This design was run with modified .lib files in place of the original ASAP7 PDK's. Gate delays, capacitances and power were changed (see the excerpt below), so these are not the results of the original ASAP7. The PDK's .lef, .gds and wire RC files are unchanged.

File: src/rtl/block_dispatcher.sv
// Thread-block dispatcher: captures a kernel launch, deals block IDs round-robin
// to NUM_CORES cores (up to DISPATCH_MAX per cycle), counts completions and
// raises a level done when every block of the kernel has finished.
module block_dispatcher #(
   parameter int NUM_CORES    = 4,
   parameter int DATA_W       = 8,
   parameter int DISPATCH_MAX = 1
) (
   input  logic                              clk,
   input  logic                              reset_n,
   input  logic                              start,
   input  logic                              abort,
   input  logic [DATA_W-1:0]                 num_blocks,
   input  logic [NUM_CORES-1:0]              core_done,
   output logic [NUM_CORES-1:0]              core_start,
   output logic [NUM_CORES-1:0]              core_reset,
   output logic [NUM_CORES-1:0][DATA_W-1:0]  core_block_id,
   output logic [DATA_W-1:0]                 blocks_done,
   output logic                              busy,
   output logic                              done
);

   localparam int PTR_W = (NUM_CORES > 1) ? $clog2(NUM_CORES) : 1;

   typedef enum logic [1:0] {S_IDLE, S_LAUNCH, S_RUN, S_DONE} state_t;

   state_t                            r_state, w_state_nxt;
   logic [DATA_W-1:0]                 r_total, w_total_nxt;
   logic [DATA_W-1:0]                 r_disp, w_disp_nxt;
   logic [DATA_W-1:0]                 r_bd, w_bd_nxt;
   logic [PTR_W-1:0]                  r_rr, w_rr_nxt;
   logic [NUM_CORES-1:0]              r_cs, w_cs_nxt;
   logic [NUM_CORES-1:0]              r_cr, w_cr_nxt;
   logic [NUM_CORES-1:0][DATA_W-1:0]  r_ids, w_ids_nxt;
   logic                              r_busy, w_busy_nxt;
   logic                              r_done, w_done_nxt;

   logic [NUM_CORES-1:0]              w_cmpl;
   logic [DATA_W-1:0]                 w_ncmpl;
   logic [DATA_W-1:0]                 w_bd_sum;
   logic [NUM_CORES-1:0]              w_grant;
   logic [NUM_CORES-1:0][DATA_W-1:0]  w_gid;
   logic [DATA_W:0]                   w_gcnt;
   logic [PTR_W-1:0]                  w_glast;
   logic [PTR_W-1:0]                  w_rr_adv;
   logic [PTR_W:0]                    w_sum;
   logic [PTR_W-1:0]                  w_idx;

   // Completions only count on cores that actually have a block in flight
   always_comb begin
      w_cmpl  = r_cs & core_done;
      w_ncmpl = '0;
      for (int i = 0; i < NUM_CORES; i++)
         w_ncmpl = w_ncmpl + DATA_W'(w_cmpl[i]);
      w_bd_sum = r_bd + w_ncmpl;
   end

   // Round-robin scan from r_rr: grant free cores (reset asserted this cycle) in order,
   // capped by DISPATCH_MAX and by the blocks still left to hand out
   always_comb begin
      w_grant = '0;
      w_gid   = '0;
      w_gcnt  = '0;
      w_glast = r_rr;
      w_sum   = '0;
      w_idx   = '0;
      for (int j = 0; j < NUM_CORES; j++) begin
         w_sum = {1'b0, r_rr} + (PTR_W+1)'(j);
         if (w_sum >= (PTR_W+1)'(NUM_CORES))
            w_sum = w_sum - (PTR_W+1)'(NUM_CORES);
         w_idx = w_sum[PTR_W-1:0];
         if (r_cr[w_idx] && (w_gcnt < (DATA_W+1)'(DISPATCH_MAX)) &&
             (({1'b0, r_disp} + w_gcnt) < {1'b0, r_total})) begin
            w_grant[w_idx] = 1'b1;
            w_gid[w_idx]   = r_disp + w_gcnt[DATA_W-1:0];
            w_gcnt         = w_gcnt + 1'b1;
            w_glast        = w_idx;
         end
      end
      w_rr_adv = (w_glast == PTR_W'(NUM_CORES-1)) ? '0 : w_glast + 1'b1;
   end

   // Next-state and next-output logic; abort overrides every state
   always_comb begin
      w_state_nxt = r_state;
      w_total_nxt = r_total;
      w_disp_nxt  = r_disp;
      w_bd_nxt    = r_bd;
      w_rr_nxt    = r_rr;
      w_cs_nxt    = r_cs;
      w_cr_nxt    = r_cr;
      w_ids_nxt   = r_ids;
      w_busy_nxt  = r_busy;
      w_done_nxt  = r_done;
      if (abort) begin
         w_state_nxt = S_IDLE;
         w_cs_nxt    = '0;
         w_cr_nxt    = '1;
         w_busy_nxt  = 1'b0;
         w_done_nxt  = 1'b0;
      end else begin
         case (r_state)
            S_IDLE: begin
               w_cs_nxt = '0;
               w_cr_nxt = '1;
               if (start) begin
                  w_total_nxt = num_blocks;
                  w_disp_nxt  = '0;
                  w_bd_nxt    = '0;
                  w_busy_nxt  = 1'b1;
                  w_state_nxt = S_LAUNCH;
               end
            end
            S_LAUNCH: begin
               if (r_total == '0) begin
                  w_state_nxt = S_DONE;
                  w_busy_nxt  = 1'b0;
                  w_done_nxt  = 1'b1;
               end else begin
                  w_state_nxt = S_RUN;
               end
            end
            S_RUN: begin
               // A core freed this cycle keeps reset for at least one cycle because
               // grants only look at the registered reset vector
               w_cs_nxt   = (r_cs & ~w_cmpl) | w_grant;
               w_cr_nxt   = (r_cr & ~w_grant) | w_cmpl;
               for (int i = 0; i < NUM_CORES; i++)
                  if (w_grant[i]) w_ids_nxt[i] = w_gid[i];
               w_disp_nxt = r_disp + w_gcnt[DATA_W-1:0];
               if (w_gcnt != '0) w_rr_nxt = w_rr_adv;
               w_bd_nxt   = w_bd_sum;
               if (w_bd_sum == r_total) begin
                  w_state_nxt = S_DONE;
                  w_cs_nxt    = '0;
                  w_cr_nxt    = '1;
                  w_busy_nxt  = 1'b0;
                  w_done_nxt  = 1'b1;
               end
            end
            S_DONE: begin
               // Level start must drop before another kernel can be accepted
               if (!start) begin
                  w_state_nxt = S_IDLE;
                  w_done_nxt  = 1'b0;
               end
            end
            default: w_state_nxt = S_IDLE;
         endcase
      end
   end

   // State and output registers
   always_ff @(posedge clk or negedge reset_n) begin
      if (!reset_n) begin
         r_state <= S_IDLE;
         r_total <= '0;
         r_disp  <= '0;
         r_bd    <= '0;
         r_rr    <= '0;
         r_cs    <= '0;
         r_cr    <= '1;
         r_ids   <= '0;
         r_busy  <= 1'b0;
         r_done  <= 1'b0;
      end else begin
         r_state <= w_state_nxt;
         r_total <= w_total_nxt;
         r_disp  <= w_disp_nxt;
         r_bd    <= w_bd_nxt;
         r_rr    <= w_rr_nxt;
         r_cs    <= w_cs_nxt;
         r_cr    <= w_cr_nxt;
         r_ids   <= w_ids_nxt;
         r_busy  <= w_busy_nxt;
         r_done  <= w_done_nxt;
      end
   end

   assign core_start    = r_cs;
   assign core_reset    = r_cr;
   assign core_block_id = r_ids;
   assign blocks_done   = r_bd;
   assign busy          = r_busy;
   assign done          = r_done;

endmodule

File: config.mk
export PLATFORM = asap7
export DESIGN_NAME = block_dispatcher
export DESIGN_NICKNAME = d
export VERILOG_FILES = /design/src/rtl/block_dispatcher.sv
export SDC_FILE = /design/constraint.sdc
export NUM_CORES = 1
export LEC_CHECK = 0
export ABC_AREA = 0
export BUFFER_PORTS_ARGS = -buffer_cell BUFx2_ASAP7_75t_R
export CORE_MARGIN = 1
export CORE_UTILIZATION = 50
export CORNER = WC
export DETAILED_ROUTE_END_ITERATION = 8
export PLACE_DENSITY_LB_ADDON = 0.2
export SYNTH_ARGS = -nofsm -noshare
export SYNTH_HDL_FRONTEND = slang
export SYNTH_SLANG_ARGS = --single-unit
export WC_NLDM_LIB_FILES = /design/modified/asap7sc7p5t_AO_RVT_SS_nldm_211120.lib /design/modified/asap7sc7p5t_INVBUF_RVT_SS_nldm_220122.lib /design/modified/asap7sc7p5t_OA_RVT_SS_nldm_211120.lib /design/modified/asap7sc7p5t_SIMPLE_RVT_SS_nldm_211120.lib /design/modified/asap7sc7p5t_SEQ_RVT_SS_nldm_220123.lib
File: constraint.sdc
# times in ps, capacitances in fF
create_clock -name clk -period 2510 [get_ports clk]
set_input_delay 627.5 -clock clk [delete_from_list [all_inputs] [get_ports clk]]
set_output_delay 627.5 -clock clk [all_outputs]
set_load 5 [all_outputs]
File: asap7_excerpts/config.mk
# From asap7/config.mk (excerpt)
# The design's config.mk overrides what is set with ?=.
export DONT_USE_CELLS          = *x1p*_ASAP7* *xp*_ASAP7*
export DONT_USE_CELLS          += SDF* ICG*
export IO_PLACER_H             ?= M4
export IO_PLACER_V             ?= M5
export PLACE_DENSITY ?= 0.60
export MIN_ROUTING_LAYER       ?= M2
export MIN_CLK_ROUTING_LAYER   ?= M4
export MAX_ROUTING_LAYER       ?= M7
File: asap7_excerpts/tech.lef
# From asap7/lef/asap7_tech_1x_201209.lef (excerpt)
LAYER M1
  TYPE ROUTING ;
  DIRECTION VERTICAL ;
  PITCH 0.036 ;
  WIDTH 0.018 ;
END M1
LAYER M2
  TYPE ROUTING ;
  DIRECTION HORIZONTAL ;
  WIDTH 0.018 ;
  PITCH 0.045 0.036 ;
END M2
LAYER M3
  TYPE ROUTING ;
  DIRECTION VERTICAL ;
  PITCH 0.036 ;
  WIDTH 0.018 ;
END M3
LAYER M4
  TYPE ROUTING ;
  DIRECTION HORIZONTAL ;
  PITCH 0.048 ;
  WIDTH 0.024 ;
END M4
LAYER M5
  TYPE ROUTING ;
  DIRECTION VERTICAL ;
  PITCH 0.048 ;
  WIDTH 0.024 ;
END M5
LAYER M6
  TYPE ROUTING ;
  DIRECTION HORIZONTAL ;
  PITCH 0.064 ;
  WIDTH 0.032 ;
END M6
LAYER M7
  TYPE ROUTING ;
  DIRECTION VERTICAL ;
  PITCH 0.064 ;
  WIDTH 0.032 ;
  TYPE ROUTING ;
  DIRECTION VERTICAL ;
END M7
# From asap7/lef/asap7sc7p5t_28_R_1x_220121a.lef (excerpt)
SITE asap7sc7p5t
  CLASS CORE ;
  SIZE 0.054 BY 0.270 ;
END asap7sc7p5t
File: asap7_excerpts/setRC.tcl
# From asap7/setRC.tcl (excerpt)
# Resistance in kohm and capacitance in fF, per um of wire. Final timing uses extracted values instead.
set_layer_rc -layer M2 -resistance 4.62311E-02 -capacitance 1.84542E-01
set_layer_rc -layer M3 -resistance 3.63251E-02 -capacitance 1.53955E-01
set_layer_rc -layer M4 -resistance 2.03083E-02 -capacitance 1.89434E-01
set_layer_rc -layer M5 -resistance 1.93005E-02 -capacitance 1.71593E-01
set_layer_rc -layer M6 -resistance 1.18619E-02 -capacitance 1.76146E-01
set_layer_rc -layer M7 -resistance 1.25311E-02 -capacitance 1.47030E-01
set_wire_rc -signal -resistance 3.23151E-02 -capacitance 1.73323E-01
set_wire_rc -clock -resistance 5.13971E-02 -capacitance 1.44549E-01
File: asap7_excerpts/modified/cells.lib
/* Modified .lib (not the original ASAP7 values) */
/* An excerpt, not the whole library; the values are the modified ones that the flow read. Cells:
   for some kinds of gate, the type with the most total area after synthesis (run 1). Some cells of
   the worst setup path after layout (run 1) are included. Delay tables are given for some arcs of
   that path, cut to the rows and columns near its slews and loads. Where several tables fit an
   arc's edges, the slowest sets its delay; tables that set no delay on this path are left out. The
   other tables are samples, cut to their first index points. Units and nominal conditions, the same
   in each file, are given once. Other cells, attributes and tables are omitted. */
/* /design/modified/asap7sc7p5t_AO_RVT_SS_nldm_211120.lib (modified) */
library (asap7sc7p5t_AO_RVT_SS_nldm_211120) {
  delay_model : table_lookup;
  capacitive_load_unit (1,ff);
  leakage_power_unit : "1pW";
  time_unit : "1ps";
  voltage_unit : "1V";
  nom_voltage : 0.63;
  lu_table_template (delay_template_7x7_x1) {
    variable_1 : input_net_transition;
    variable_2 : total_output_net_capacitance;
  }
  power_lut_template (power_template_7x7_x1) {
    variable_1 : input_transition_time;
    variable_2 : total_output_net_capacitance;
  }
  cell (AO21x1_ASAP7_75t_R) {
    area : 0.08748;
    leakage_power () {
      value : 3430.48;
    }
    pin (Y) {
      direction : output;
      function : "(A1 * A2) + (B)";
      max_capacitance : 46.08;
      internal_power () {
        related_pin : "B";
        when : "(!A1 * !A2)";
        rise_power (power_template_7x7_x1) {
          index_1 ("5, 10, 20");
          index_2 ("0.72, 1.44");
          values ( \
            "0.0842187, 0.0869815", \
            "0.0817792, 0.0846489", \
            "0.0772939, 0.079833" \
          );
        }
      }
    }
    pin (A1) {
      direction : input;
      capacitance : 0.725453;
    }
    pin (A2) {
      direction : input;
      capacitance : 0.744835;
    }
    pin (B) {
      direction : input;
      capacitance : 0.746089;
    }
  }
  cell (AOI211x1_ASAP7_75t_R) {
    area : 0.17496;
    pin (Y) {
      direction : output;
      function : "(!A1 * !B * !C) + (!A2 * !B * !C)";
      max_capacitance : 46.08;
      timing () {
        related_pin : "A2";
        timing_sense : negative_unate;
        timing_type : combinational;
        cell_fall (delay_template_7x7_x1) {
          index_1 ("40, 80, 160");
          index_2 ("2.88, 5.76, 11.52, 23.04");
          values ( \
            "55.8354, 82.9968, 137.239, 245.53", \
            "71.1217, 98.5054, 152.588, 260.461", \
            "96.0988, 128.754, 183.087, 290.511" \
          );
        }
      }
    }
    pin (A1) {
      direction : input;
      capacitance : 1.07263;
    }
    pin (A2) {
      direction : input;
      capacitance : 1.18844;
    }
    pin (B) {
      direction : input;
      capacitance : 1.15636;
    }
    pin (C) {
      direction : input;
      capacitance : 1.27522;
    }
  }
}
/* /design/modified/asap7sc7p5t_INVBUF_RVT_SS_nldm_220122.lib (modified) */
library (asap7sc7p5t_INVBUF_RVT_SS_nldm_211120) {
  lu_table_template (delay_template_7x7_x1) {
    variable_1 : input_net_transition;
    variable_2 : total_output_net_capacitance;
  }
  cell (BUFx2_ASAP7_75t_R) {
    area : 0.0729;
    leakage_power () {
      value : 3564.35;
    }
    pin (Y) {
      direction : output;
      function : "A";
      max_capacitance : 92.16;
      timing () {
        related_pin : "A";
        timing_sense : positive_unate;
        timing_type : combinational;
        cell_fall (delay_template_7x7_x1) {
          index_1 ("160, 320");
          index_2 ("2.88, 5.76, 11.52, 23.04");
          values ( \
            "119.434, 133.882, 159.009, 206.393", \
            "151.861, 167.621, 193.615, 241.181" \
          );
        }
      }
    }
    pin (A) {
      direction : input;
      capacitance : 0.612865;
    }
  }
  cell (INVx1_ASAP7_75t_R) {
    area : 0.04374;
    leakage_power () {
      value : 1131.45;
    }
    pin (Y) {
      direction : output;
      function : "!A";
      max_capacitance : 46.08;
      timing () {
        related_pin : "A";
        timing_sense : negative_unate;
        timing_type : combinational;
        cell_rise (delay_template_7x7_x1) {
          index_1 ("40, 80, 160");
          index_2 ("5.76, 11.52");
          values ( \
            "80.8063, 134.345", \
            "102.986, 156.692", \
            "140.482, 201.254" \
          );
        }
      }
    }
    pin (A) {
      direction : input;
      capacitance : 0.648218;
    }
  }
}
/* /design/modified/asap7sc7p5t_OA_RVT_SS_nldm_211120.lib (modified) */
library (asap7sc7p5t_OA_RVT_SS_nldm_211120) {
  lu_table_template (delay_template_7x7_x1) {
    variable_1 : input_net_transition;
    variable_2 : total_output_net_capacitance;
  }
  power_lut_template (power_template_7x7_x1) {
    variable_1 : input_transition_time;
    variable_2 : total_output_net_capacitance;
  }
  cell (OA21x2_ASAP7_75t_R) {
    area : 0.10206;
    leakage_power () {
      value : 5240.93;
    }
    pin (Y) {
      direction : output;
      function : "(A1 * B) + (A2 * B)";
      max_capacitance : 92.16;
      timing () {
        related_pin : "A1";
        timing_sense : positive_unate;
        timing_type : combinational;
        cell_rise (delay_template_7x7_x1) {
          index_1 ("160, 320");
          index_2 ("1.44, 2.88");
          values ( \
            "119.858, 130.922", \
            "155.115, 167.275" \
          );
        }
      }
      internal_power () {
        related_pin : "B";
        when : "(!A1 * A2)";
        rise_power (power_template_7x7_x1) {
          index_1 ("5, 10, 20");
          index_2 ("1.44, 2.88, 5.76");
          values ( \
            "0.245024, 0.255788, 0.265816", \
            "0.241596, 0.25198, 0.262182", \
            "0.235806, 0.245209, 0.255396" \
          );
        }
      }
    }
    pin (A1) {
      direction : input;
      capacitance : 0.630996;
    }
    pin (A2) {
      direction : input;
      capacitance : 0.667797;
    }
    pin (B) {
      direction : input;
      capacitance : 0.653878;
    }
  }
}
/* /design/modified/asap7sc7p5t_SIMPLE_RVT_SS_nldm_211120.lib (modified) */
library (asap7sc7p5t_SIMPLE_RVT_SS_nldm_211120) {
  lu_table_template (delay_template_7x7_x1) {
    variable_1 : input_net_transition;
    variable_2 : total_output_net_capacitance;
  }
  cell (AND2x2_ASAP7_75t_R) {
    area : 0.08748;
    leakage_power () {
      value : 4991.2;
    }
    pin (Y) {
      direction : output;
      function : "(A * B)";
      max_capacitance : 92.16;
      timing () {
        related_pin : "A";
        timing_sense : positive_unate;
        timing_type : combinational;
        cell_fall (delay_template_7x7_x1) {
          index_1 ("80, 160");
          index_2 ("1.44, 2.88");
          values ( \
            "62.0618, 67.726", \
            "80.6558, 86.8735" \
          );
        }
      }
    }
    pin (A) {
      direction : input;
      capacitance : 0.50567;
    }
    pin (B) {
      direction : input;
      capacitance : 0.554138;
    }
  }
  cell (FAx1_ASAP7_75t_R) {
    area : 0.20412;
    leakage_power () {
      value : 4052.44;
    }
    pin (CON) {
      direction : output;
      function : "(!A * !B) + (!A * !CI) + (!B * !CI)";
      max_capacitance : 46.08;
      timing () {
        related_pin : "A";
        timing_sense : negative_unate;
        timing_type : combinational;
        cell_rise (delay_template_7x7_x1) {
          index_1 ("5, 10");
          index_2 ("0.72, 1.44, 2.88");
          values ( \
            "33.668, 44.4387, 65.7991", \
            "35.6346, 46.4383, 67.8499" \
          );
        }
      }
    }
    pin (SN) {
      direction : output;
      function : "(A * B * !CI) + (A * !B * CI) + (!A * B * CI) + (!A * !B * !CI)";
      max_capacitance : 46.08;
    }
    pin (A) {
      direction : input;
      capacitance : 1.68142;
    }
    pin (B) {
      direction : input;
      capacitance : 1.83977;
    }
    pin (CI) {
      direction : input;
      capacitance : 1.3961;
    }
  }
  cell (NAND2x1_ASAP7_75t_R) {
    area : 0.08748;
    leakage_power () {
      value : 1203.48;
    }
    pin (Y) {
      direction : output;
      function : "(!A) + (!B)";
      max_capacitance : 46.08;
    }
    pin (A) {
      direction : input;
      capacitance : 1.32261;
    }
    pin (B) {
      direction : input;
      capacitance : 1.32195;
    }
  }
  cell (NAND2x2_ASAP7_75t_R) {
    area : 0.1458;
    pin (Y) {
      direction : output;
      function : "(!A) + (!B)";
      max_capacitance : 92.16;
      timing () {
        related_pin : "B";
        timing_sense : negative_unate;
        timing_type : combinational;
        cell_rise (delay_template_7x7_x1) {
          index_1 ("40, 80, 160, 320");
          index_2 ("2.88, 5.76, 11.52");
          values ( \
            "58.2677, 77.7851, 114.398", \
            "77.8183, 104.107, 143.958", \
            "105.102, 141.261, 195.892", \
            "142.122, 191.405, 266.023" \
          );
        }
      }
    }
    pin (A) {
      direction : input;
      capacitance : 2.56144;
    }
    pin (B) {
      direction : input;
      capacitance : 2.73266;
    }
  }
  cell (NOR2x1_ASAP7_75t_R) {
    area : 0.08748;
    leakage_power () {
      value : 2948.52;
    }
    pin (Y) {
      direction : output;
      function : "(!A * !B)";
      max_capacitance : 46.08;
      timing () {
        related_pin : "A";
        timing_sense : negative_unate;
        timing_type : combinational;
        cell_rise (delay_template_7x7_x1) {
          index_1 ("5, 10, 20");
          index_2 ("0.72, 1.44");
          values ( \
            "23.0088, 30.6814", \
            "25.7017, 33.4313", \
            "30.3636, 38.151" \
          );
        }
      }
    }
    pin (A) {
      direction : input;
      capacitance : 1.32569;
    }
    pin (B) {
      direction : input;
      capacitance : 1.34747;
    }
  }
  cell (OR3x1_ASAP7_75t_R) {
    area : 0.08748;
    leakage_power () {
      value : 1586.3;
    }
    pin (Y) {
      direction : output;
      function : "(A) + (B) + (C)";
      max_capacitance : 46.08;
    }
    pin (A) {
      direction : input;
      capacitance : 0.713933;
    }
    pin (B) {
      direction : input;
      capacitance : 0.664174;
    }
    pin (C) {
      direction : input;
      capacitance : 0.664851;
    }
  }
  cell (OR5x2_ASAP7_75t_R) {
    area : 0.13122;
    pin (Y) {
      direction : output;
      function : "(A) + (B) + (C) + (D) + (E)";
      max_capacitance : 92.16;
      timing () {
        related_pin : "C";
        timing_sense : positive_unate;
        timing_type : combinational;
        cell_fall (delay_template_7x7_x1) {
          index_1 ("20, 40, 80");
          index_2 ("2.88, 5.76, 11.52");
          values ( \
            "165.96, 188.172, 223.084", \
            "171.964, 194.137, 228.967", \
            "183.575, 205.649, 240.407" \
          );
        }
      }
    }
    pin (A) {
      direction : input;
      capacitance : 0.627091;
    }
    pin (B) {
      direction : input;
      capacitance : 0.561695;
    }
    pin (C) {
      direction : input;
      capacitance : 0.559547;
    }
    pin (D) {
      direction : input;
      capacitance : 0.562594;
    }
    pin (E) {
      direction : input;
      capacitance : 0.611677;
    }
  }
  cell (TIEHIx1_ASAP7_75t_R) {
    area : 0.04374;
    leakage_power () {
      value : 1.56864;
    }
    pin (H) {
      direction : output;
      function : "1";
    }
  }
  cell (XNOR2x2_ASAP7_75t_R) {
    area : 0.16038;
    leakage_power () {
      value : 6297.52;
    }
    pin (Y) {
      direction : output;
      function : "(A * B) + (!A * !B)";
      max_capacitance : 92.16;
      timing () {
        related_pin : "B";
        timing_sense : negative_unate;
        timing_type : combinational;
        when : "!A";
        cell_fall (delay_template_7x7_x1) {
          index_1 ("80, 160, 320");
          index_2 ("1.44, 2.88, 5.76");
          values ( \
            "78.0751, 84.3746, 94.5827", \
            "91.2842, 97.5875, 107.758", \
            "110.329, 116.619, 126.844" \
          );
        }
      }
    }
    pin (A) {
      direction : input;
      capacitance : 0.866103;
    }
    pin (B) {
      direction : input;
      capacitance : 0.824439;
    }
  }
}
/* /design/modified/asap7sc7p5t_SEQ_RVT_SS_nldm_220123.lib (modified) */
library (asap7sc7p5t_SEQ_RVT_SS_nldm_220123) {
  lu_table_template (delay_template_7x7) {
    variable_1 : input_net_transition;
    variable_2 : total_output_net_capacitance;
  }
  power_lut_template (passive_power_template_7x1) {
    variable_1 : input_transition_time;
  }
  cell (DFFASRHQNx1_ASAP7_75t_R) {
    area : 0.37908;
    leakage_power () {
      value : 6126.72;
    }
    pin (QN) {
      direction : output;
      function : "IQN";
      max_capacitance : 46.08;
      timing () {
        related_pin : "CLK";
        timing_sense : non_unate;
        timing_type : rising_edge;
        cell_fall (delay_template_7x7) {
          index_1 ("40, 80");
          index_2 ("2.88, 5.76, 11.52, 23.04");
          values ( \
            "127.982, 150.566, 186.555, 250.506", \
            "140.14, 162.747, 198.741, 262.636" \
          );
        }
      }
    }
    pin (CLK) {
      direction : input;
      capacitance : 0.455681;
      internal_power () {
        when : "(!D * !RESETN * !SETN * !QN)";
        rise_power (passive_power_template_7x1) {
          index_1 ("5, 10");
          values ( \
            "0.384205, 0.38136" \
          );
        }
      }
    }
    pin (D) {
      direction : input;
      capacitance : 0.554202;
    }
    pin (RESETN) {
      direction : input;
      capacitance : 0.739226;
    }
    pin (SETN) {
      direction : input;
      capacitance : 1.07773;
    }
    ff (IQN,IQNN) {
      clear : "!SETN";
      clocked_on : "CLK";
      next_state : "!D";
      preset : "!RESETN";
    }
  }
}
The following results are with the modified .lib, not the original.
Yosys cells after proc, flatten, opt, wreduce, memory -nomap -nowiden. Cells that the tools add are included. Widths: inputs -> output; s select.

Register bits: 70. Input bits: 16. Output and inout port bits: 50. Logic and storage cells: 177.

Add/subtract/negate cells: 22. Magnitude comparators: 19. Eq/ne operators: 10. Muxes and demuxes: 73. Bitwise operators: 12. Reduce and logical (&&, ||, !) cells: 28.

Operator list (number): $mux 32 (4); $bwmux 32 (3); $demux 8 s2 (4); $mux 8 (5); $add 8x8->8 (4); $and 32x32->32 (1); $mux 4 (8); $pmux 8 s2 (2); $add 8x9->9 (3); $add 9x1->9 const B (3); $lt 9x1->1 const B (3); $lt 9x8->1 (3); $mux 9 (3); $mux 2 (13); $reduce_and 3->1 (8); $or 4x4->4 (5); $mux 1 (18); $pmux 4 s2 (2); $and 4x4->4 (3); $lt 2x3->1 const B (4); $ne 3x3->1 const B (4); $logic_and 1x1->1 (11); $ge 3x3->1 const B (3); $reduce_bool 9->1 (1); 27 further kinds (46).

Depth between registers and ports, before layout. Gate-level depths: netlist (run 1).

Depth after elaboration: 24. Gate-level depth with buffers: 24. Depth with buffers taken out: 17.

Least setup slack after synthesis (run 1). Ideal clock, no wire load.

Path type: input -> register. From: input port core_done[0]. To: register r_cs[0], in the netlist core_start[0]. Setup time: 40.9 ps. Arrival time: 1903.4 ps. Data required time: 2469.1 ps. Path slack: 565.7 ps. Stages: 14. Buffers on the path: 0. Cell sequence: NAND2x1 > FAx1 > FAx1 > INVx1 > FAx1 > OR3x1 > OR3x1 > NOR2x1 > XNOR2x2 > OA211x2 > NOR2x1 > INVx1 > OAI21x1 > AO22x1.

Longest elaborated chain between the ends: 9. Elaborated cells on any way between the ends: 12. Those cells by class: add/sub: 4; eq/ne: 1; mux: 3; bitwise: 4.

Ends and longest elaborated chain: start: declaration (RTL line 14) `input logic [NUM_CORES-1:0] core_done,`; $and 4x4->4 * (RTL line 51) `w_cmpl = r_cs & core_done;`; $add 1x1->2 (RTL line 54) `w_ncmpl = w_ncmpl + DATA_W'(w_cmpl[i]);`; $add 2x1->3 (RTL line 54); $add 3x1->4 (RTL line 54); $add 8x4->8 (RTL line 55) `w_bd_sum = r_bd + w_ncmpl;`; $eq 8x8->1 (RTL line 133) `if (w_bd_sum == r_total) begin`; $mux 4 * (RTL line 133); $pmux 4 s2 * (RTL line 102) `case (r_state)`; $mux 4 * (RTL line 95) `if (abort) begin`; end signal: assignment (RTL line 172) `r_cs <= w_cs_nxt;`; end: declaration (RTL line 32) `logic [NUM_CORES-1:0] r_cs, w_cs_nxt;`.

Mark *: on every way between the ends. The rest lies on a longest branch, timed or not. A chain may end at the register's enable or synchronous reset.

Worst setup path in the final report (run 1).
From: register r_disp[3]. To: register r_ids, in the netlist core_block_id[2].

Longest elaborated chain between the ends: 16. Elaborated cells on any way between the ends: 40. Those cells by class: add/sub: 8; order compare: 7; mux: 14; bitwise: 3; reduce/logical: 8.

Ends and longest elaborated chain: start: declaration (RTL line 29) `logic [DATA_W-1:0] r_disp, w_disp_nxt;`; start signal: assignment (RTL line 169) `r_disp <= w_disp_nxt;`; $lt 8x8->1 (RTL line 73) `(({1'b0, r_disp} + w_gcnt) < {1'b0, r_total})) begin`; $logic_and 1x1->1 (RTL line 72) `if (r_cr[w_idx] && (w_gcnt < (DATA_W+1)'(DISPATCH_MAX)) &&`; $mux 1 (RTL line 72); $add 8x9->9 or $lt 9x1->1 (tied branches) (RTL line 73, 72); $lt 9x8->1 or $logic_and 1x1->1 (tied branches) (RTL line 73, 72); $logic_and 1x1->1 (RTL line 72); $mux 9 (RTL line 72); $add 8x9->9 or $lt 9x1->1 (tied branches) (RTL line 73, 72); $lt 9x8->1 or $logic_and 1x1->1 (tied branches) (RTL line 73, 72); $logic_and 1x1->1 (RTL line 72); $mux 9 (RTL line 72); $add 8x9->9 or $lt 9x1->1 (tied branches) (RTL line 73, 72); $lt 9x8->1 or $logic_and 1x1->1 (tied branches) (RTL line 73, 72); $logic_and 1x1->1 (RTL line 72); $mux 4 (RTL line 72); $reduce_and 3->1 (no source line); end signal: assignment (RTL line 174) `r_ids <= w_ids_nxt;`; end: declaration (RTL line 34) `logic [NUM_CORES-1:0][DATA_W-1:0] r_ids, w_ids_nxt;`.

Parallel ways exist; a longest one is shown, timed or not.

Cells and area after synthesis (run 1), for the excerpt's cell types.
Instances and area: DFFASRHQNx1 (number 70, total area 26.536 um^2); AO21x1 (number 108, total area 9.448 um^2); OA21x2 (number 50, total area 5.103 um^2); AND2x2 (number 49, total area 4.287 um^2); XNOR2x2 (number 24, total area 3.849 um^2); INVx1 (number 82, total area 3.587 um^2); NAND2x1 (number 39, total area 3.412 um^2); OR3x1 (number 33, total area 2.887 um^2); BUFx2 (number 33, total area 2.406 um^2); NOR2x1 (number 17, total area 1.487 um^2); FAx1 (number 3, total area 0.612 um^2); NAND2x2 (number 4, total area 0.583 um^2); AOI211x1 (number 2, total area 0.350 um^2); OR5x2 (number 1, total area 0.131 um^2); TIEHIx1 (number 1, total area 0.044 um^2); types not in the excerpt (32) (number 225, total area 28.023 um^2); total (number 741, total area 92.743 um^2).

Cell delays on the worst setup path of the routed design (run 1). Extracted parasitics: loads include the wires, and delays are computed at the effective capacitance, not at the whole load.

Path type: register -> register. Clock arrival at the launching flip-flop: 182.9 ps.

Arc by arc: DFFASRHQNx1 (timing arc CLK -> QN, edges rise -> fall, input wire delay 0.0 ps, input transition 72.6 ps, output load 9.72 fF, cell delay 184.5 ps, arrival at the output 367.4 ps); INVx1 (timing arc A -> Y, edges fall -> rise, input wire delay 1.6 ps, input transition 143.9 ps, output load 9.53 fF, cell delay 171.3 ps, arrival at the output 540.2 ps); AO31x2 (timing arc A2 -> Y, edges rise -> rise, input wire delay 0.7 ps, input transition 243.3 ps, output load 0.74 fF, cell delay 68.3 ps, arrival at the output 609.3 ps); AO32x2 (timing arc B1 -> Y, edges rise -> rise, input wire delay 0.1 ps, input transition 24.1 ps, output load 4.04 fF, cell delay 62.4 ps, arrival at the output 671.8 ps); AOI211x1 (timing arc A2 -> Y, edges rise -> fall, input wire delay 0.4 ps, input transition 46.1 ps, output load 8.16 fF, cell delay 107.4 ps, arrival at the output 779.5 ps); BUFx3 (timing arc A -> Y, edges fall -> fall, input wire delay 0.8 ps, input transition 190.2 ps, output load 18.24 fF, cell delay 160.4 ps, arrival at the output 940.8 ps); AND2x2 (timing arc A -> Y, edges fall -> fall, input wire delay 4.8 ps, input transition 129.7 ps, output load 0.91 fF, cell delay 71.4 ps, arrival at the output 1017.0 ps); OR4x1 (timing arc C -> Y, edges fall -> fall, input wire delay 0.1 ps, input transition 20.1 ps, output load 2.12 fF, cell delay 122.8 ps, arrival at the output 1139.9 ps); AO21x1 (timing arc A1 -> Y, edges fall -> fall, input wire delay 0.1 ps, input transition 69.8 ps, output load 0.77 fF, cell delay 50.6 ps, arrival at the output 1190.6 ps); AO21x1 (timing arc A1 -> Y, edges fall -> fall, input wire delay 0.0 ps, input transition 19.5 ps, output load 11.49 fF, cell delay 95.1 ps, arrival at the output 1285.8 ps); AO21x2 (timing arc A1 -> Y, edges fall -> fall, input wire delay 0.8 ps, input transition 137.8 ps, output load 14.56 fF, cell delay 114.0 ps, arrival at the output 1400.6 ps); NAND2x1 (timing arc B -> Y, edges fall -> rise, input wire delay 2.2 ps, input transition 95.4 ps, output load 3.13 fF, cell delay 114.4 ps, arrival at the output 1517.2 ps); XNOR2x2 (timing arc B -> Y, edges rise -> fall, input wire delay 0.2 ps, input transition 180.1 ps, output load 0.68 fF, cell delay 90.4 ps, arrival at the output 1607.8 ps); OR5x2 (timing arc C -> Y, edges fall -> fall, input wire delay 0.1 ps, input transition 20.6 ps, output load 5.22 fF, cell delay 183.8 ps, arrival at the output 1791.6 ps); AO211x2 (timing arc A1 -> Y, edges fall -> fall, input wire delay 0.9 ps, input transition 97.6 ps, output load 0.91 fF, cell delay 50.9 ps, arrival at the output 1843.5 ps); OR4x1 (timing arc C -> Y, edges fall -> fall, input wire delay 0.1 ps, input transition 16.8 ps, output load 8.42 fF, cell delay 184.1 ps, arrival at the output 2027.7 ps); BUFx2 (timing arc A -> Y, edges fall -> fall, input wire delay 1.1 ps, input transition 179.7 ps, output load 8.48 fF, cell delay 149.5 ps, arrival at the output 2178.3 ps); AO21x1 (timing arc A1 -> Y, edges fall -> fall, input wire delay 0.3 ps, input transition 93.5 ps, output load 11.30 fF, cell delay 113.3 ps, arrival at the output 2292.0 ps); NAND2x2 (timing arc B -> Y, edges fall -> rise, input wire delay 1.2 ps, input transition 136.9 ps, output load 7.17 fF, cell delay 142.6 ps, arrival at the output 2435.7 ps); OA21x2 (timing arc A1 -> Y, edges rise -> rise, input wire delay 0.3 ps, input transition 181.9 ps, output load 0.62 fF, cell delay 118.3 ps, arrival at the output 2554.4 ps).

Arrival time: 2554.4 ps. Data required time: 2655.7 ps. Path slack: 101.3 ps.

The following results are with the modified .lib, not the original.
==> run metrics, run 1 <==
Critical Path RT=2656 ps; CTS tree=done; clk slew on worst S/H paths=73 ps; Hold Crit Class=flip-flop to flip-flop; Total Die Area=244.0 µm²; P_leak=2078 nW; Row Count=50; Area Growth Syn to Fin=10.69%; number of diodes=0; Vias per Instance=8.031; DR vias=7654; # Post-CTS Setup Buffers=0; WP data arrival=2554 ps; Resized cells post-CTS=0; fin crit period=2409 ps; CP Capture Type=flip-flop; prevailing post-synth register cell=DFFASRHQNx1; clock skew=16.08 ps; nets@finish=867; # DRC=0; Cells after Synth=741; Die Span Y=15.62 µm; Seq cells post-synth=70; share of layout cells above drive strength 1=33.76%; filler instances=980; Worst slew margin=11.73%; die width=15.62 µm; Max-cap violations=0; Starting Density=50.69%; wire per inst=2.440 µm; pwr/cell area=2537 mW/mm²; Post-Syn Area=92.74 µm²; I/O pin count=66; Yosys top cell by area=DFFASRHQNx1; actual slew at the worst max-slew pin=282.5 ps; total negative slack=0 ps; Post-synth ARST share=100.0%; RSZ-0062 raised after global routing=no; initial drt markers=170; TritonCTS Buffers=9; run status=finished clean; Placer Congestion=0.6424; Port-buffer cells=65; CTS max path bufs=2; GRT Util Overall=11.48%; synth unique cells=47; maximum vdd drop=0.0006588 V; Worst Path Max Fanout=17; Root Buffer=BUFx4; Syn Area/Cell=0.1252 µm²; Core Area=183.0 µm²; Hold Fails Final Rpt=0; Tcrit/Tclk final=95.96%; Setup CP Type=flip-flop to flip-flop; Synth warnings=1; final WL=2325 µm; critical path launch point type=flip-flop; DRT antenna net count=0; drt first pass iters=4; top post-synthesis cells by area=DFFASRHQNx1 29%, AO21x1 10%, OA21x2 5.5%; Synth top area share=28.61%; hpwl dp=1788 µm; Final Max Tran Viols=0; f_max=415.2 MHz; most frequent cell after synthesis=AO21x1; first-pass GRT wire length=3582 µm; largest net degree at the start of global routing=48; Clock Sinks=70; Seq/Total Area, Yosys=28.61%; top cells by count, synth=108 x AO21x1, 82 x INVx1, 70 x DFFASRHQNx1; vias in the first global route=6840; H-Tree Level Count=3; Worst Hold Slack=109.6 ps; Final Setup Violations=0; Hold-fix buffers, CTS=0; Worst-Skew Late Latency=186 ps; grt total ovfl=0
## report_power, final
group / total (mW) / switching (mW) / internal, mW / leakage, nW
logic: 0.159 / 0.0833 / 0.0740 / 1770
clock network: 0.0297 / 0.0125 / 0.0171 / 66.1
registers: 0.0716 / 0.0100 / 0.0614 / 238
total: 0.260 / 0.106 / 0.152 / 2080
## sequential cells by signal, indices dropped and copies added, names as in the netlist, 2 cells and up
register       cells
core_block_id     32
blocks_done        8
r_disp             8
r_total            8
core_reset         4
core_start         4
r_rr               2
r_state            2
## worst max-delay path, cell delays in order, from the launching register on
cell and delay, ps:
DFFASRHQNx1 184, INVx1 171, AO31x2 68, AO32x2 62, AOI211x1 107, BUFx3 160
AND2x2 71, OR4x1 123, AO21x1 51, AO21x1 95, AO21x2 114, NAND2x1 114
XNOR2x2 90, OR5x2 184, AO211x2 51, OR4x1 184, BUFx2 150, AO21x1 113
NAND2x2 143, OA21x2 118
## path summary, 6_finish.rpt
| check | startpoint | to | slack [ps] | cells past startpoint |
|---|---|---|---|---|
| worst min register to register | r_disp[7] | r_disp[7] | 110 | 1 |
| worst max register to register | r_disp[3] | core_block_id[2] | 101 | 19 |
| max in group asynchronous | reset_n | core_block_id[15] | 1713 | 2 |
| worst min-delay path | r_disp[7] | r_disp[7] | 110 | 1 |
| worst max-delay path | r_disp[3] | core_block_id[2] | 101 | 19 |
| min in group asynchronous | reset_n | r_state[1] | 491 | 1 |
## through the flow
step | setup slack (ps) | utilization, % | instances | power, mW | area (µm²)
2_1_floorplan | 565.7 | - | 810 | 0.2152 | 95.76
3_5_place_dp | 150.0 | 54.55 | 937 | 0.2305 | 99.81
3_3_place_gp | 196.1 | 54.55 | 937 | 0.2295 | 99.81
5_1_grt | 52.95 | 56.10 | 953 | 0.2668 | 102.7
4_1_cts | 129.6 | 56.10 | 953 | 0.2593 | 102.7
6_report | 101.3 | 56.10 | 953 | 0.2604 | 102.7
## placed cells by master (no fill, tap or decap), drive strengths merged
cell type	instances
AO21	109
INV	89
BUF	88
DFFASRHQN	70
TIEHI	70
OA21	50
AND2	49
NAND2	43
OR3	33
OAI21	31
AND3	28
XNOR2	25
OR2	18
NOR2	18
AO32	17
AO222	15
AND4	12
AO221	11
OR4	10
OA211	9
AO22	9
AO211	5
AOI21	5
XOR2	4
NAND3	4
OAI22	4
AOI22	4
CKINVDC	4
AO31	3
OA31	3
AOI221	3
FA	3
AOI211	2
NOR3	2
OR5	2
AND5	1
## metal layers
| layer | GRT usage, % | share of wire (%) | vias up | routed length (µm) |
|---|---|---|---|---|
| M1 | - | - | 2769 | - |
| M2 | 25.71 | 34 | 4163 | 792 |
| M3 | 24.12 | 51 | 633 | 1195 |
| M4 | 2.528 | 11 | 89 | 259 |
| M5 | 3.448 | 3.3 | 0 | 77 |
| M6 | 0 | 0 | 0 | 0 |
| M7 | 0 | 0 | - | 0 |
## cells by family after synthesis
logic type,synth area share [%]
AOI/OAI and AO/OA,34.46
xor gates and xnor gates,5.031
adders and majority gates,0.6603
buffers and inverters,9.181
DFF,28.61
other,0.04716
and+or+nand+nor,22.01
## final cells by class
cell class | count | area [µm²] | area share, %
multi-input cells | 532 | 57.65 | 56.16
flip-flops and latches | 70 | 26.54 | 25.85
repair buffers | 78 | 5.759 | 5.610
inverters | 87 | 3.893 | 3.792
tie cells | 70 | 3.062 | 2.983
well taps | 100 | 2.916 | 2.840
clock inverters | 6 | 1.487 | 1.449
clock buffers | 10 | 1.356 | 1.321
(Power assumes the default switching activity.)
==> inputs of run 2 (changes only) <==
Clock period 2510 ps to 2080 ps, I/O delays scaled along.
The following results are with the modified .lib, not the original.
==> run metrics, run 2 (synthesis gave the netlist of run 1 again) <==
WP data arrival=2158 ps (was 2554 ps); final WL=2264 µm (was 2325 µm); Switch Pwr=0.1270 mW (was 0.1059 mW); RSZ-0062 raised after global routing=no (unchanged); Worst-Skew Late Latency=182 ps (was 186 ps); run status=finished clean (unchanged); pwr/cell area=3064 mW/mm² (was 2537 mW/mm²); Setup CP Type=flip-flop to flip-flop (unchanged); clock skew=15.22 ps (was 16.08 ps); Worst Hold Slack=108.9 ps (was 109.6 ps); Clock Sinks=70 (unchanged); Hold-fix buffers, CTS=0 (unchanged); maximum vdd drop=0.0008729 V (was 0.0006588 V); f_max=495.7 MHz (was 415.2 MHz); Root Buffer=BUFx4 (unchanged); Row Count=50 (unchanged); share of layout cells above drive strength 1=36.10% (was 33.76%); Critical Path RT=2220 ps (was 2656 ps); DRT antenna net count=0 (unchanged); CP max-delay cell=OR5x2 (was DFFASRHQNx1); Final Setup Violations=0 (unchanged); power share of the sequential group=26.3% (was 27.5%); Vias per Instance=7.774 (was 8.031); largest net degree at the start of global routing=48 (unchanged); vias in the first global route=6889 (was 6840); Hold Crit Class=flip-flop to flip-flop (unchanged); first-pass GRT wire length=3537 µm (was 3582 µm); Sw Share=39.84% (was 40.66%); Tcrit/Tclk final=97.00% (was 95.96%); number of diodes=0 (unchanged); die width=15.62 µm (unchanged); Clock Power Share=10.5% (was 11.4%); GRT Util Overall=11.25% (was 11.48%); Worst slew margin=17.05% (was 11.73%); Largest register FFs=32 (unchanged); P_leak=2154 nW (was 2078 nW); grt total ovfl=0 (unchanged); Die Span Y=15.62 µm (unchanged); Placer Congestion=0.6014 (was 0.6424); Worst Path Buf+Inv=2 (was 3); Core Area=183.0 µm² (unchanged); TritonCTS Buffers=9 (unchanged); Setup WS post-layout=62.45 ps (was 101.3 ps); # DRC=0 (unchanged); hpwl dp=1765 µm (was 1788 µm); CTS tree=done (unchanged); Area Growth Syn to Fin=12.18% (was 10.69%); actual slew at the worst max-slew pin=265.4 ps (was 282.5 ps); initial drt markers=218 (was 170); drt first pass iters=4 (unchanged); CP Capture Type=flip-flop (unchanged); total negative slack=0 ps (unchanged); critical-path cell list=INVx3 -> OA21x2 -> AO32x2 -> AOI211x1 -> BUFx6f -> NAND2x1 -> AO32x1 -> AO32x1 -> AO21x1 -> AO21x2 -> AO21x1 -> OAI22x1 -> OR5x2 -> OA21x2 -> OR4x1 -> OA211x2 -> OR4x1 -> NAND2x1 (was INVx1 -> AO31x2 -> AO32x2 -> AOI211x1 -> BUFx3 -> AND2x2 -> OR4x1 -> AO21x1 -> AO21x1 -> AO21x2 -> NAND2x1 -> XNOR2x2 -> OR5x2 -> AO211x2 -> OR4x1 -> BUFx2 -> AO21x1 -> NAND2x2 -> OA21x2); wire per inst=2.315 µm (was 2.440 µm); commonest non-fill, non-tap cell in the layout=AO21x1 (unchanged); Max-cap violations=0 (unchanged); Worst Path Max Fanout=25 (was 17); nets@finish=892 (was 867); Hold Fails Final Rpt=0 (unchanged); DP Worst Slack=18.31 ps (was 150.0 ps); R2R Setup Slk=62 ps (was 101 ps); delay-heaviest family, CP=compound AO/OA/AOI/OAI gates (was simple AND/OR/NAND/NOR gates); CTS max path bufs=2 (unchanged); CP peak stage delay=198 ps (was 184 ps); Final Max Tran Viols=0 (unchanged); H-Tree Level Count=3 (unchanged); DR vias=7603 (was 7654); internal power=0.1896 mW (was 0.1525 mW); most frequent cells in the layout=106 x AO21x1, 96 x BUFx2, 82 x INVx1, 70 x DFFASRHQNx1, 70 x TIEHIx1 (was 108 x AO21x1, 82 x INVx1, 75 x BUFx2, 70 x DFFASRHQNx1, 70 x TIEHIx1); Total Die Area=244.0 µm² (unchanged); Port-buffer cells=65 (unchanged); Comb pwr share=63.2% (was 61.1%); critical path launch point type=flip-flop (unchanged); I/O pin count=66 (unchanged); Starting Density=50.69% (unchanged); Util after Layout=56.86% (was 56.10%); fin crit period=2018 ps (was 2409 ps); clk slew on worst S/H paths=66 ps (was 73 ps)
==> run 2: area by class of cell <==
cell class	instances	area (µm²)
fill	989	78.94
clock buffer	10	1.356
clock inverter	6	0.7582
inverter	87	3.893
timing repair buffer	103	7.727
tap	100	2.916
tie	70	3.062
multi-input combinational	532	57.80
sequential	70	26.54
==> run 2: path summary, 6_finish.rpt <==
check / depth (start not counted) / start / end
min in group asynchronous: 1 / reset_n / r_state[0]
hold reg to reg: 1 / blocks_done[1] / blocks_done[1]
setup reg to reg: 18 / r_disp[1] / r_disp[5]
setup / recovery: 18 / r_disp[1] / r_disp[5]
hold / removal: 1 / blocks_done[1] / blocks_done[1]
max in group asynchronous: 2 / reset_n / core_block_id[25]
==> run 2: through the flow <==
| stage | instances | total power, mW | area [µm²] |
|---|---|---|---|
| floorplan | 810 | 0.2593 | 95.76 |
| global placement | 949 | 0.2798 | 100.8 |
| detailed placement | 949 | 0.2812 | 100.8 |
| CTS | 965 | 0.3137 | 102.9 |
| global route | 978 | 0.3276 | 104.0 |
| finish | 978 | 0.3188 | 104.0 |
==> run 2: metal layers <==
layer / up-vias / global-route usage, % / wire [µm]
M1: 2820 / - / -
M2: 4127 / 26.17 / 780
M3: 581 / 22.95 / 1136
M4: 71 / 2.335 / 269
M5: 4 / 3.331 / 74
M6: 0 / 0 / 4
M7: - / 0 / 0
==> run 2: timing repair <==
action / CTS / global route
endpoints found under the setup margin: 0 / 20
setup buffers: 0 / 13
resized for setup: 0 / 4
==> run 2: worst register-to-register path, stage by stage (launching register included) <==
cell	delay, ps
DFFASRHQNx1	165
INVx3	90
OA21x2	102
AO32x2	62
AOI211x1	44
BUFx6f	99
NAND2x1	110
AO32x1	61
AO32x1	44
AO21x1	105
AO21x2	119
AO21x1	99
OAI22x1	62
OR5x2	199
OA21x2	153
OR4x1	129
OA211x2	150
OR4x1	137
NAND2x1	51
==> run 2: power groups by stage <==
stage | sequential (mW) | clock (mW) | combinational (mW)
2_1_floorplan | 0.0806 | 0 | 0.179
6_report | 0.0840 | 0.0335 | 0.201
5_1_grt | 0.0847 | 0.0350 | 0.208
4_1_cts | 0.0845 | 0.0338 | 0.195
3_3_place_gp | 0.0859 | 0 | 0.194
3_5_place_dp | 0.0862 | 0 | 0.195
